--- config.mk ---
export PLATFORM = ihp-sg13g2
export DESIGN_NAME = lcd_text_frame_flat
export DESIGN_NICKNAME = d
export VERILOG_FILES = /design/src/rtl/lcd_text_frame_pkg.sv /design/src/rtl/lcd_text_frame_if.sv /design/src/rtl/lcd_text_frame_hex_to_ascii.sv /design/src/rtl/lcd_text_frame.sv /design/src/flat_wrapper.sv
export SDC_FILE = /design/constraint.sdc
export NUM_CORES = 1
export LEC_CHECK = 0
export ABC_AREA = 1
export ABC_CLOCK_PERIOD_IN_PS = 1570
export BUFFER_PORTS_ARGS = -buffer_cell sg13g2_buf_4
export CAP_MARGIN = 20
export CELL_PAD_IN_SITES_DETAIL_PLACEMENT = 1
export CELL_PAD_IN_SITES_GLOBAL_PLACEMENT = 1
export CORE_MARGIN = 22
export CORE_UTILIZATION = 50
export CTS_CLUSTER_DIAMETER = 80
export DETAILED_ROUTE_END_ITERATION = 8
export GPL_TIMING_DRIVEN = 0
export PLACE_DENSITY = 0.9
export SLEW_MARGIN = 0
export SYNTH_ARGS = -nofsm -noshare
export SYNTH_HDL_FRONTEND = slang
export SYNTH_SLANG_ARGS = --single-unit
--- constraint.sdc ---
create_clock -name clk -period 1.57 [get_ports clk]
set_input_delay 0.157 -clock clk [delete_from_list [all_inputs] [get_ports clk]]
set_output_delay 0.157 -clock clk [all_outputs]
set_load 0.005 [all_outputs]
--- src/rtl/lcd_text_frame_pkg.sv ---
// Shared constants, FSM state type and reset-frame helper for the LCD text frame feeder.
package lcd_pkg;

    localparam int FRAME_LEN = 32;
    localparam int LINE_LEN  = 16;

    localparam logic [7:0] ASCII_SPACE = 8'h20;
    localparam logic [7:0] ASCII_COLON = 8'h3A;
    localparam logic [7:0] GLYPH0      = 8'h00;

    typedef enum logic [1:0] {
        IDLE = 2'd0,
        FILL = 2'd1,
        SWAP = 2'd2
    } state_t;

    // Character held at a position before any frame has been published.
    function automatic logic [7:0] reset_char(input logic [4:0] pos, input bit glyph_en);
        return (pos == 5'd15 && glyph_en) ? GLYPH0 : ASCII_SPACE;
    endfunction

endpackage

--- src/rtl/lcd_text_frame_if.sv ---
// Request/readout bundle between the LCD controller side and the text frame feeder.
interface lcd_text_frame_if;
    logic        load;
    logic [31:0] a_val;
    logic [31:0] b_val;
    logic [4:0]  sel;
    logic [7:0]  dd_data;
    logic        busy;
    logic        done;
    logic [7:0]  frame_count;

    modport master (
        output load, a_val, b_val, sel,
        input  dd_data, busy, done, frame_count
    );

    modport slave (
        input  load, a_val, b_val, sel,
        output dd_data, busy, done, frame_count
    );
endinterface

--- src/rtl/lcd_text_frame_hex_to_ascii.sv ---
// Nibble to uppercase hex ASCII digit, purely combinational.
module hex_to_ascii (
    input  logic [3:0] nibble_i,
    output logic [7:0] ascii_o
);
    always_comb begin
        ascii_o = (nibble_i < 4'd10) ? (8'h30 + {4'h0, nibble_i})
                                     : (8'h37 + {4'h0, nibble_i});
    end
endmodule

--- src/rtl/lcd_text_frame.sv ---
// Double-buffered 32-character hex debug frame for the LCD controller.
// state | meaning
// IDLE  | active bank stable, waiting for load
// FILL  | writing one character per cycle into the shadow bank, idx 0..31
// SWAP  | publish shadow bank, then restart if a load is waiting
module lcd_text_frame
    import lcd_pkg::*;
#(
    parameter logic [7:0] PREFIX_A = 8'h41,
    parameter logic [7:0] PREFIX_B = 8'h42,
    parameter bit         GLYPH_EN = 1'b1
) (
    input logic              clk,
    input logic              rst_n,
    lcd_text_frame_if.slave  bus
);

    state_t      state_q, state_d;
    logic [4:0]  idx_q, idx_d;
    logic        active_q, active_d;
    logic        pending_q, pending_d;
    logic        done_q, done_d;
    logic [7:0]  count_q, count_d;
    logic [31:0] a_q, a_d, b_q, b_d;
    logic [31:0] pa_q, pa_d, pb_q, pb_d;

    logic [7:0]  bank0_q [FRAME_LEN];
    logic [7:0]  bank1_q [FRAME_LEN];

    logic        wr_en;
    logic [7:0]  wr_char;
    logic        line2;
    logic [3:0]  col;
    logic [31:0] val_sel;
    logic [2:0]  nib_sel;
    logic [3:0]  nibble;
    logic [7:0]  nib_ascii;

    assign line2   = (idx_q >= 5'(LINE_LEN));
    assign col     = idx_q[3:0];
    assign val_sel = line2 ? b_q : a_q;
    assign nib_sel = 3'(col - 4'd2);
    // Column 2 shows bits [31:28]; ~nib_sel is 7 - nib_sel.
    assign nibble  = val_sel[{~nib_sel, 2'b00} +: 4];

    hex_to_ascii u_hex (
        .nibble_i (nibble),
        .ascii_o  (nib_ascii)
    );

    always_comb begin
        wr_char = ASCII_SPACE;
        if (col == 4'd0) begin
            wr_char = line2 ? PREFIX_B : PREFIX_A;
        end else if (col == 4'd1) begin
            wr_char = ASCII_COLON;
        end else if (col <= 4'd9) begin
            wr_char = nib_ascii;
        end else if (idx_q == 5'd15 && GLYPH_EN) begin
            wr_char = GLYPH0;
        end
    end

    always_comb begin
        state_d   = state_q;
        idx_d     = idx_q;
        active_d  = active_q;
        pending_d = pending_q;
        done_d    = 1'b0;
        count_d   = count_q;
        a_d       = a_q;
        b_d       = b_q;
        pa_d      = pa_q;
        pb_d      = pb_q;
        wr_en     = 1'b0;
        unique case (state_q)
            IDLE: begin
                if (bus.load) begin
                    a_d     = bus.a_val;
                    b_d     = bus.b_val;
                    idx_d   = 5'd0;
                    state_d = FILL;
                end
            end
            FILL: begin
                wr_en = 1'b1;
                idx_d = idx_q + 5'd1;
                if (idx_q == 5'(FRAME_LEN - 1)) state_d = SWAP;
                if (bus.load) begin
                    pending_d = 1'b1;
                    pa_d      = bus.a_val;
                    pb_d      = bus.b_val;
                end
            end
            SWAP: begin
                active_d  = ~active_q;
                done_d    = 1'b1;
                count_d   = count_q + 8'd1;
                pending_d = 1'b0;
                idx_d     = 5'd0;
                if (bus.load) begin
                    a_d     = bus.a_val;
                    b_d     = bus.b_val;
                    state_d = FILL;
                end else if (pending_q) begin
                    a_d     = pa_q;
                    b_d     = pb_q;
                    state_d = FILL;
                end else begin
                    state_d = IDLE;
                end
            end
            default: state_d = IDLE;
        endcase
    end

    always_ff @(posedge clk or negedge rst_n) begin
        if (!rst_n) begin
            state_q   <= IDLE;
            idx_q     <= 5'd0;
            active_q  <= 1'b0;
            pending_q <= 1'b0;
            done_q    <= 1'b0;
            count_q   <= 8'd0;
            a_q       <= 32'd0;
            b_q       <= 32'd0;
            pa_q      <= 32'd0;
            pb_q      <= 32'd0;
        end else begin
            state_q   <= state_d;
            idx_q     <= idx_d;
            active_q  <= active_d;
            pending_q <= pending_d;
            done_q    <= done_d;
            count_q   <= count_d;
            a_q       <= a_d;
            b_q       <= b_d;
            pa_q      <= pa_d;
            pb_q      <= pb_d;
        end
    end

    // Only the shadow bank is ever written, so the displayed bank cannot tear.
    always_ff @(posedge clk or negedge rst_n) begin
        if (!rst_n) begin
            for (int i = 0; i < FRAME_LEN; i++) begin
                bank0_q[i] <= reset_char(5'(i), GLYPH_EN);
                bank1_q[i] <= reset_char(5'(i), GLYPH_EN);
            end
        end else if (wr_en) begin
            if (active_q) bank0_q[idx_q] <= wr_char;
            else          bank1_q[idx_q] <= wr_char;
        end
    end

    assign bus.dd_data     = active_q ? bank1_q[bus.sel] : bank0_q[bus.sel];
    assign bus.busy        = (state_q != IDLE);
    assign bus.done        = done_q;
    assign bus.frame_count = count_q;

endmodule

--- src/flat_wrapper.sv ---
// flat-port wrapper written by rule: the top's interface ports become plain ports
module lcd_text_frame_flat import lcd_pkg::*;
#(
    parameter logic [7:0] PREFIX_A = 8'h41,
    parameter logic [7:0] PREFIX_B = 8'h42,
    parameter bit         GLYPH_EN = 1'b1
)
  (clk, rst_n, bus_load, bus_a_val, bus_b_val, bus_sel, bus_dd_data, bus_busy, bus_done, bus_frame_count);
  lcd_text_frame_if bus_i ();
  input logic clk;
  input logic rst_n;
  input wire logic [$bits(bus_i.load)-1:0] bus_load;
  input wire logic [$bits(bus_i.a_val)-1:0] bus_a_val;
  input wire logic [$bits(bus_i.b_val)-1:0] bus_b_val;
  input wire logic [$bits(bus_i.sel)-1:0] bus_sel;
  output wire logic [$bits(bus_i.dd_data)-1:0] bus_dd_data;
  output wire logic [$bits(bus_i.busy)-1:0] bus_busy;
  output wire logic [$bits(bus_i.done)-1:0] bus_done;
  output wire logic [$bits(bus_i.frame_count)-1:0] bus_frame_count;
  assign bus_i.load = bus_load;
  assign bus_i.a_val = bus_a_val;
  assign bus_i.b_val = bus_b_val;
  assign bus_i.sel = bus_sel;
  assign bus_dd_data = bus_i.dd_data;
  assign bus_busy = bus_i.busy;
  assign bus_done = bus_i.done;
  assign bus_frame_count = bus_i.frame_count;
  lcd_text_frame #(.PREFIX_A(PREFIX_A), .PREFIX_B(PREFIX_B), .GLYPH_EN(GLYPH_EN)) u_core (.clk(clk), .rst_n(rst_n), .bus(bus_i));
endmodule
==> results.py, run 1 <==
metrics = {
    "timing": {
        "rsz0062_at_grt": "yes",
        "worst_slew_pin_slew_ns": 0.4749,
        "finalHoldViolations": 0,
        "skew_ns": 0.02323,
        "timing.final.ws_setup_ns": -0.6021,
        "period_minus_slack_ns": 2.172,
        "timing.hold.ws_ns": 0.1700,
        "max_freq_mhz": 460.4,
        "slew_headroom_pct": 81.06,
        "slew_viol_final": 0,
        "fin_crit_sh_pct": 138.4,
        "drv_fanout": 1,
        "finalSetupViolCount": 436,
    },
    "global_route": {
        "grt.total_usage_pct": 20.63,
        "grt_max_degree": 17,
        "first_global_vias": 29870,
        "grt_first_pass_wirelength_um": 295000,
        "gr-total-overflow": 0,
        "antenna_found_initial": 1,
    },
    "clock_tree": {
        "worstSkewPairLatency_ns": 0.36,
        "cts.sinks": 594,
        "cts_tree": "done",
        "cts-htree-levels": 4,
        "cts_buffers": 92,
        "clockBufferDepth": 3,
        "clk_pin_slew_worst_paths_ns": 0.03,
        "cts-root-buf": "buf_16",
    },
    "setup_path": {
        "cp.arrival_ns": 2.36,
        "path_max_fanout": 7,
        "cp.required_ns": 1.76,
        "startpoint_type": "flip-flop",
        "reg2reg_depth": 18,
        "path_class": "flip-flop to flip-flop",
        "worstSetupEndpointType": "flip-flop",
    },
    "finish": {
        "area.growth.synth_to_final_pct": 34.91,
        "drive_gt1_share_pct": 23.96,
        "diodes": 0,
        "layout_commonest_cell": "dfrbpq_1",
        "nets": 4076,
        "final_cell_mix": "dfrbpq_1, nor2_1, a21oi_1, inv_1, buf_1",
    },
    "floorplanning": {
        "ioPinCount": 90,
        "coreArea_sq_mm": 0.1036,
        "die_w_um": 366.7,
        "die_area_sq_mm": 0.1344,
        "start_util_pct": 50.22,
        "die-height_um": 366.7,
        "nWellTaps": 0,
        "rows": 85,
    },
    "routing": {
        "dr.pass1.iters": 5,
        "route.metal3.wl_um": 83890,
        "wl_per_cell_um": 59.10,
        "drc": 0,
        "ant_nets": 0,
        "metal4_length_um": 48900,
        "wl_metal2_um": 99140,
        "wirelength_um": 237000,
        "viasPerCell": 8.343,
        "drt_iter0_markers": 4997,
        "vias": 33460,
    },
    "yosys": {
        "synth.ff_latch_count": 594,
        "synth.area.top_cells": "dfrbpq_1, a21oi_1, nor2_1, nand2_1, o21ai_1",
        "yosys_warnings": 1,
        "syn_area_per_cell_sq_um": 15.97,
        "yosys.area.top_type": "dfrbpq_1",
        "ys_seq_area_share_pct": 55.91,
        "yosysUniqueCellTypes": 33,
        "synth.top_cell.area_share_pct": 55.91,
        "synthCells": 3260,
        "synth_area_sq_mm": 0.05205,
        "synth_fp_nets": 3332,
    },
    "status": {
        "run_status": "complete, but fails checks",
        "failed_checks": "max-fanout violations, negative setup slack",
    },
    "pwr": {
        "p_leak_nw": 2324,
        "p_total_w": 0.03947,
        "p_per_area_mw_per_mm2": 562.1,
        "peakVddDrop_mv": 15.53,
    },
    "place": {
        "place_congestion": 0.5878,
        "port_buffers": 83,
        "place_ws_ns": -1.759,
        "place_hpwl_um": 132300,
    },
    "min_path": {
        "hold_class": "input port to asynchronous set/reset pin",
    },
    "job": {
        "cap_violations": 0,
    },
}
-- repair_timing --
action | in CTS | in global routing
resized for setup | 827 | 201
hold buffers | 64 | 0
setup buffers | 133 | 81
hold endpoints to repair | 95 | 0
pin swaps | 122 | 94
endpoints found under the setup margin | 513 | 557
-- synth_stat cells --
| master | instances |
|---|---|
| a21oi_1 | 454 |
| nor2b_1 | 89 |
| buf_8 | 22 |
| nand2_2 | 97 |
| nand3b_1 | 3 |
| nand4_1 | 1 |
| and2_1 | 9 |
| a21oi_2 | 2 |
| nor3_1 | 19 |
| nor2_2 | 16 |
| nor2_1 | 425 |
| nand2_1 | 337 |
| buf_2 | 51 |
| nand3_1 | 195 |
| a21o_1 | 11 |
| xor2_1 | 5 |
| buf_4 | 34 |
| tielo | 1 |
| a22oi_1 | 56 |
| o21ai_1 | 235 |
| buf_1 | 129 |
| nand2b_1 | 34 |
| and3_1 | 1 |
| inv_4 | 6 |
| inv_1 | 364 |
| nor3_2 | 6 |
| inv_2 | 7 |
| dfrbpq_1 | 594 |
| xnor2_1 | 6 |
| a221oi_1 | 10 |
| mux2_1 | 29 |
| buf_16 | 11 |
| inv_8 | 1 |
-- flip-flops by register name, indices dropped and copies added (netlist names) --
signal	flops
u_core.bank1_q	224
u_core.bus.frame_count	8
u_core.idx_q	5
u_core.state_q	2
u_core.a_q	32
u_core.b_q	32
u_core.pa_q	32
u_core.active_q	1
u_core.pending_q	1
u_core.bank0_q	224
u_core.pb_q	32
u_core.bus.done	1
-- stage by stage --
stage,TNS [ns],util [%],instances,instance area [sq um]
CTS,-54.59,65.82,3942,68220
global route,-142.77,67.76,4011,70220
floorplan,0,-,3260,52050
finish,-130.02,67.76,4011,70220
global placement,-1471.55,51.39,3343,53260
detailed placement,-340.82,53.52,3647,55460
-- path summary, 6_finish.rpt --
check / from / end / slack (ns)
worst max-delay path: u_core.idx_q[0] / u_core.bank1_q[229] / -0.60
worst min-delay path: rst_n / u_core.bus.frame_count[5] / 0.17
worst max register to register: u_core.idx_q[0] / u_core.bank1_q[229] / -0.60
worst min register to register: u_core.bank1_q[12] / u_core.bank1_q[12] / 0.28
max in group asynchronous: rst_n / u_core.bank0_q[42] / 0.03
min in group clk: bus_load / u_core.pa_q[11] / 0.22
-- power by group --
group          switching (W)  total [W]  internal, W
combinational        0.00219    0.00365      0.00146
clock                0.00538     0.0144      0.00904
sequential          0.000344     0.0214       0.0211
total                0.00791     0.0395       0.0316
-- area by class of cell --
cell class	count	area [sq um]
buffer	241	4750
fill	6022	33420
multi-input combinational	2040	18840
clock inverter	3	16.33
inverter	378	2205
sequential	594	29110
clock buffer	98	4424
timing repair buffer	656	10880
tie	1	7.258
-- metal layers --
metal   up-vias  part of all wire, %  track usage [%]
Metal5        -                  2.2           0.6737
Metal4      614                   21            9.727
Metal3     4056                   35            27.35
Metal2    16290                   42            47.88
Metal1    12510                    -                -
-- logic make-up after synthesis --
family / Yosys count / share of synthesized area, %
AOI/OAI and AO/OA: 768 / 13.78
and+or+nand+nor: 1232 / 19.33
other: 1 / 0.01394
DFF: 594 / 55.91
buffers and inverters: 625 / 9.656
muxes: 29 / 1.011
xor gates and xnor gates: 11 / 0.3068
-- critical path, cell delays in order, from the launching register on --
cell and delay (ns):
dfrbpq_2 0.21, buf_16 0.09, inv_8 0.02, nor2_2 0.15
buf_16 0.12, buf_16 0.07, a22oi_1 0.09, nand3_1 0.08
nand3_1 0.19, nand2_2 0.12, buf_1 0.10, nand3_1 0.12
nand2_2 0.11, buf_16 0.10, buf_16 0.09, buf_8 0.07
buf_8 0.06, nor2_2 0.04, a21oi_1 0.15
Power figures use the tool's default switching activity.
==> inputs of run 2 (changes only) <==
Settings changed: GPL_TIMING_DRIVEN 0 to unset.
==> results.py, run 2 (same netlist as run 1, synthesis figures left out) <==
metrics = {
    "status": {
        "run_status": "complete, but fails checks",
        "failed_checks": "max-fanout violations, negative setup slack",
    },
    "routing": {
        "wl_per_cell_um": 47.49,
        "route.metal3.wl_um": 67200,
        "drt_iter0_markers": 3469,
        "dr.pass1.iters": 8,
        "vias": 31200,
        "viasPerCell": 7.837,
        "metal4_length_um": 30650,
        "ant_nets": 0,
        "drc": 0,
        "wirelength_um": 189100,
        "wl_metal2_um": 90380,
    },
    "finish": {
        "final_cell_mix": "dfrbpq_1, nor2_1, buf_1, a21oi_1, inv_1",
        "n_fill_cell": 6353,
        "area.growth.synth_to_final_pct": 27.50,
        "drive_gt1_share_pct": 22.68,
        "fin_cells": 3981,
        "top_regs": "u_core.bank0_q x224, u_core.bank1_q x224",
        "layout_commonest_cell": "dfrbpq_1",
        "nets": 4048,
        "diodes": 0,
    },
    "setup_path": {
        "path_max_fanout": 7,
        "reg2reg_depth": 22,
        "worstSetupEndpointType": "flip-flop",
        "startpoint_type": "flip-flop",
        "path_class": "flip-flop to flip-flop",
        "cp.arrival_ns": 2.25,
        "cp.required_ns": 1.80,
        "reg2reg_setup_slack_ns": -0.44,
    },
    "floorplanning": {
        "nWellTaps": 0,
        "coreArea_sq_mm": 0.1036,
        "start_util_pct": 50.22,
        "rows": 85,
        "ioPinCount": 90,
        "die_area_sq_mm": 0.1344,
        "die-height_um": 366.7,
        "die_w_um": 366.7,
    },
    "pwr": {
        "peakVddDrop_mv": 22.98,
        "p_leak_nw": 2428,
        "p_per_area_mw_per_mm2": 581.6,
        "p_total_w": 0.03860,
    },
    "timing": {
        "timing.hold.ws_ns": 0.2135,
        "timing.final.ws_setup_ns": -0.4443,
        "slew_viol_final": 0,
        "fin_crit_sh_pct": 128.3,
        "drv_fanout": 1,
        "max_freq_mhz": 496.4,
        "period_minus_slack_ns": 2.014,
        "slew_headroom_pct": 86.57,
        "rsz0062_at_grt": "yes",
        "worst_slew_pin_slew_ns": 0.3368,
        "finalHoldViolations": 0,
        "skew_ns": 0.01315,
        "finalSetupViolCount": 290,
    },
    "global_route": {
        "grt_max_degree": 17,
        "grt_first_pass_wirelength_um": 246000,
        "gr-total-overflow": 0,
        "antenna_found_initial": 0,
        "grt.total_usage_pct": 16.28,
        "first_global_vias": 28400,
    },
    "clock_tree": {
        "cts-htree-levels": 4,
        "cts.sinks": 594,
        "cts_tree": "done",
        "cts-root-buf": "buf_16",
        "clk_pin_slew_worst_paths_ns": 0.03,
        "cts_buffers": 92,
        "worstSkewPairLatency_ns": 0.35,
        "clockBufferDepth": 3,
    },
    "place": {
        "port_buffers": 88,
        "place_congestion": 0.5154,
        "dp_cells": 3704,
        "place_ws_ns": -0.6767,
        "place_hpwl_um": 96110,
    },
    "min_path": {
        "hold_class": "input port to flip-flop",
        "hold_depth": 4,
    },
    "job": {
        "cap_violations": 0,
    },
}
run 2: layout make-up:
type	instances	area (sq um)	share of cell area, %
clock buffers	97	4400	6.630
clock inverters	2	18.14	0.02734
inverters	378	2185	3.292
multi-input cells	2040	18930	28.52
repair buffers	869	11700	17.63
flip-flops and latches	594	29130	43.89
tie cells	1	7.258	0.01094
run 2: per-stage QoR:
| step | util [%] | instance area [sq um] | setup TNS (ns) |
|---|---|---|---|
| after floorplan | - | 52050 | 0 |
| after global placement | 54.97 | 56970 | -27.00 |
| after detailed placement | 55.02 | 57020 | -41.49 |
| after CTS | 62.60 | 64880 | -26.35 |
| after global routing | 64.04 | 66370 | -98.58 |
| final | 64.04 | 66370 | -77.45 |
run 2: timing repair:
action | in CTS | in global routing
setup buffers | 52 | 75
pin swaps | 99 | 96
gates cloned | 0 | 0
endpoints found under the hold margin | 82 | 0
gates resized for setup | 292 | 183
setup endpoints to repair | 248 | 446
hold buffers | 64 | 0
run 2: metal layers:
| metal | track usage, % | vias up | share of wire [%] |
|---|---|---|---|
| Metal4 | 3.201 | 94 | 16 |
| Metal5 | 0.02807 | - | 0.44 |
| Metal3 | 20.95 | 3118 | 36 |
| Metal1 | - | 12440 | - |
| Metal2 | 43.70 | 15550 | 48 |
run 2: power by group:
group / switching, W / internal (W)
Sequential: 0.000357 / 0.0211
Combinational: 0.00176 / 0.00117
Clock: 0.00524 / 0.00899
Total: 0.00736 / 0.0312
run 2: worst max-delay path, cell delays in order, from the launching register on:
cell and delay, ns:
dfrbpq_2 0.20, buf_8 0.10, nor2_2 0.15, buf_8 0.14
buf_8 0.08, nand2_2 0.06, nand2_2 0.06, nor2b_2 0.04
nand2_2 0.04, nand2_2 0.06, nand2_2 0.04, nand2_2 0.06
nand2_2 0.08, buf_1 0.09, nand3_1 0.10, nand3_1 0.09
nand2_2 0.10, buf_8 0.11, buf_16 0.08, buf_16 0.07
buf_1 0.07, nand2_2 0.04, nand2_2 0.04
run 2: path summary, 6_finish.rpt:
check | startpoint | to
worst max register to register | u_core.idx_q[1] | u_core.bank1_q[96]
max in group asynchronous | rst_n | u_core.bank0_q[26]
worst max-delay path | u_core.idx_q[1] | u_core.bank1_q[96]
worst min-delay path | bus_load | u_core.pending_q
min in group asynchronous | rst_n | u_core.bank0_q[85]
worst min register to register | u_core.bank1_q[138] | u_core.bank1_q[138]
==> inputs of run 3 (changes only) <==
Settings changed: GPL_TIMING_DRIVEN set to 0, SKIP_CTS_REPAIR_TIMING set to 1.
==> results.py, run 3 (same netlist as run 1, synthesis figures left out) <==
metrics = {
    "status": {
        "run_status": "complete, but fails checks",
        "failed_checks": "max-fanout violations, negative setup slack",
    },
    "finish": {
        "top_regs": "u_core.bank0_q x224, u_core.bank1_q x224",
        "nets": 4011,
        "diodes": 0,
        "n_fill_cell": 6131,
        "fin_cells": 3946,
        "layout_commonest_cell": "dfrbpq_1",
        "register_area_sq_mm": 0.02911,
        "drive_gt1_share_pct": 21.74,
        "multi_input_area_sq_mm": 0.01856,
        "final_cell_mix": "dfrbpq_1, nor2_1, a21oi_1, inv_1, buf_1",
        "area.growth.synth_to_final_pct": 31.26,
    },
    "place": {
        "dp_cells": 3647,
        "place_congestion": 0.5878,
        "place_hpwl_um": 132300,
        "port_buffers": 83,
    },
    "global_route": {
        "grt_first_pass_wirelength_um": 243800,
        "grt_max_degree": 17,
        "grt_busiest_layer": "Metal2",
        "antenna_found_initial": 0,
        "metal4_usage_pct": 5.440,
        "gr-usage-metal3_pct": 24.71,
        "grt.total_usage_pct": 16.88,
        "metal2_usage_pct": 38.40,
        "first_global_vias": 26860,
        "gr-total-overflow": 0,
    },
    "timing": {
        "drv_fanout": 1,
        "timing.final.ws_setup_ns": -0.6726,
        "finalSetupViolCount": 351,
        "max_freq_mhz": 445.9,
        "fin_crit_sh_pct": 142.8,
        "worst_slew_pin_slew_ns": 0.3854,
        "slew_headroom_pct": 84.63,
        "slew_viol_final": 0,
        "timing.hold.ws_ns": 0.009706,
        "finalHoldViolations": 0,
        "rsz0062_at_grt": "yes",
        "period_minus_slack_ns": 2.243,
        "skew_ns": 0.02266,
        "setup_tns_ns": -125.77,
    },
    "floorplanning": {
        "coreArea_sq_mm": 0.1036,
        "die_w_um": 366.7,
        "start_util_pct": 50.22,
        "nWellTaps": 0,
        "rows": 85,
        "ioPinCount": 90,
        "die-height_um": 366.7,
        "die_area_sq_mm": 0.1344,
    },
    "setup_path": {
        "cp.arrival_ns": 2.45,
        "path_max_fanout": 8,
        "worstSetupEndpointType": "flip-flop",
        "startpoint_type": "flip-flop",
        "path_class": "flip-flop to flip-flop",
        "cp.required_ns": 1.78,
    },
    "pwr": {
        "p_per_area_mw_per_mm2": 570.2,
        "p_leak_nw": 2407,
        "peakVddDrop_mv": 11.07,
    },
    "clock_tree": {
        "clockBufferDepth": 3,
        "cts.sinks": 594,
        "cts-htree-levels": 4,
        "cts_buffers": 92,
        "cts_tree": "done",
        "cts-root-buf": "buf_16",
        "clk_pin_slew_worst_paths_ns": 0.03,
        "worstSkewPairLatency_ns": 0.36,
    },
    "job": {
        "cap_violations": 0,
    },
    "routing": {
        "drt_iter0_markers": 4024,
        "drc": 0,
        "ant_nets": 0,
        "wl_per_cell_um": 55.57,
        "dr.pass1.iters": 5,
        "vias": 31680,
        "wirelength_um": 219300,
        "viasPerCell": 8.028,
    },
    "min_path": {
        "hold_class": "input port to flip-flop",
    },
}
-- run 3: changes by cell type in the layout (fill, tap and decap cells not counted), sizes merged --
| cell | delta |
|---|---|
| buf | -35 |
| dlygate4sd3 | -1 |
| inv | +1 |
-- run 3: power breakdown --
part	internal (W)	switching, W
clock	0.00903	0.00518
combinational	0.00133	0.00203
sequential	0.0211	0.000312
total	0.0314	0.00752
-- run 3: worst paths after layout --
path / startpoint / to / slack [ns] / cells past startpoint
setup / recovery: u_core.idx_q[0] / u_core.bank1_q[83] / -0.67 / 21
hold / removal: bus_b_val[8] / u_core.pb_q[8] / 0.01 / 3
setup reg to reg: u_core.idx_q[0] / u_core.bank1_q[83] / -0.67 / 21
hold reg to reg: u_core.bank0_q[12] / u_core.bank0_q[12] / 0.28 / 1
max in group asynchronous: rst_n / u_core.bank0_q[37] / 0.12 / 6
min in group asynchronous: rst_n / u_core.bus.frame_count[5] / 0.16 / 2
-- run 3: final cells by class --
class | instances | share of cell area, %
timing repair buffer | 587 | 13.82
buffer | 245 | 6.713
tie | 1 | 0.01062
clock buffer | 98 | 6.474
sequential | 594 | 42.60
multi-input combinational | 2040 | 27.17
clock inverter | 3 | 0.02390
inverter | 378 | 3.181
-- run 3: critical path, cell delays in order (launching register included) --
cell and delay, ns:
dfrbpq_1 0.22, buf_8 0.11, buf_16 0.08, inv_8 0.02, buf_1 0.08, nand2_1 0.06
buf_8 0.12, nor2b_1 0.06, nor3_1 0.19, nand2_1 0.13, nand2_2 0.07, nand2_2 0.05
nand2_2 0.05, nand2_2 0.11, buf_1 0.10, o21ai_1 0.17, buf_8 0.15, buf_16 0.08
buf_16 0.08, buf_8 0.07, nand2_1 0.05, o21ai_1 0.06
-- run 3: layer usage --
metal	part of all wire (%)	wire, um
Metal2	42	92950
Metal3	36	79440
Metal4	20	42870
Metal5	1.8	4040
-- run 3: per-stage QoR --
stage	power (W)	setup WS (ns)	util (%)	area (sq um)
4_1_cts	0.03733	-1.712	57.80	59900
2_1_floorplan	0.02244	0.1741	-	52050
5_1_grt	0.03940	-0.7595	65.93	68320
3_5_place_dp	0.02372	-1.759	53.52	55460
6_report	0.03896	-0.6726	65.93	68320
3_3_place_gp	0.02363	-2.723	51.39	53260
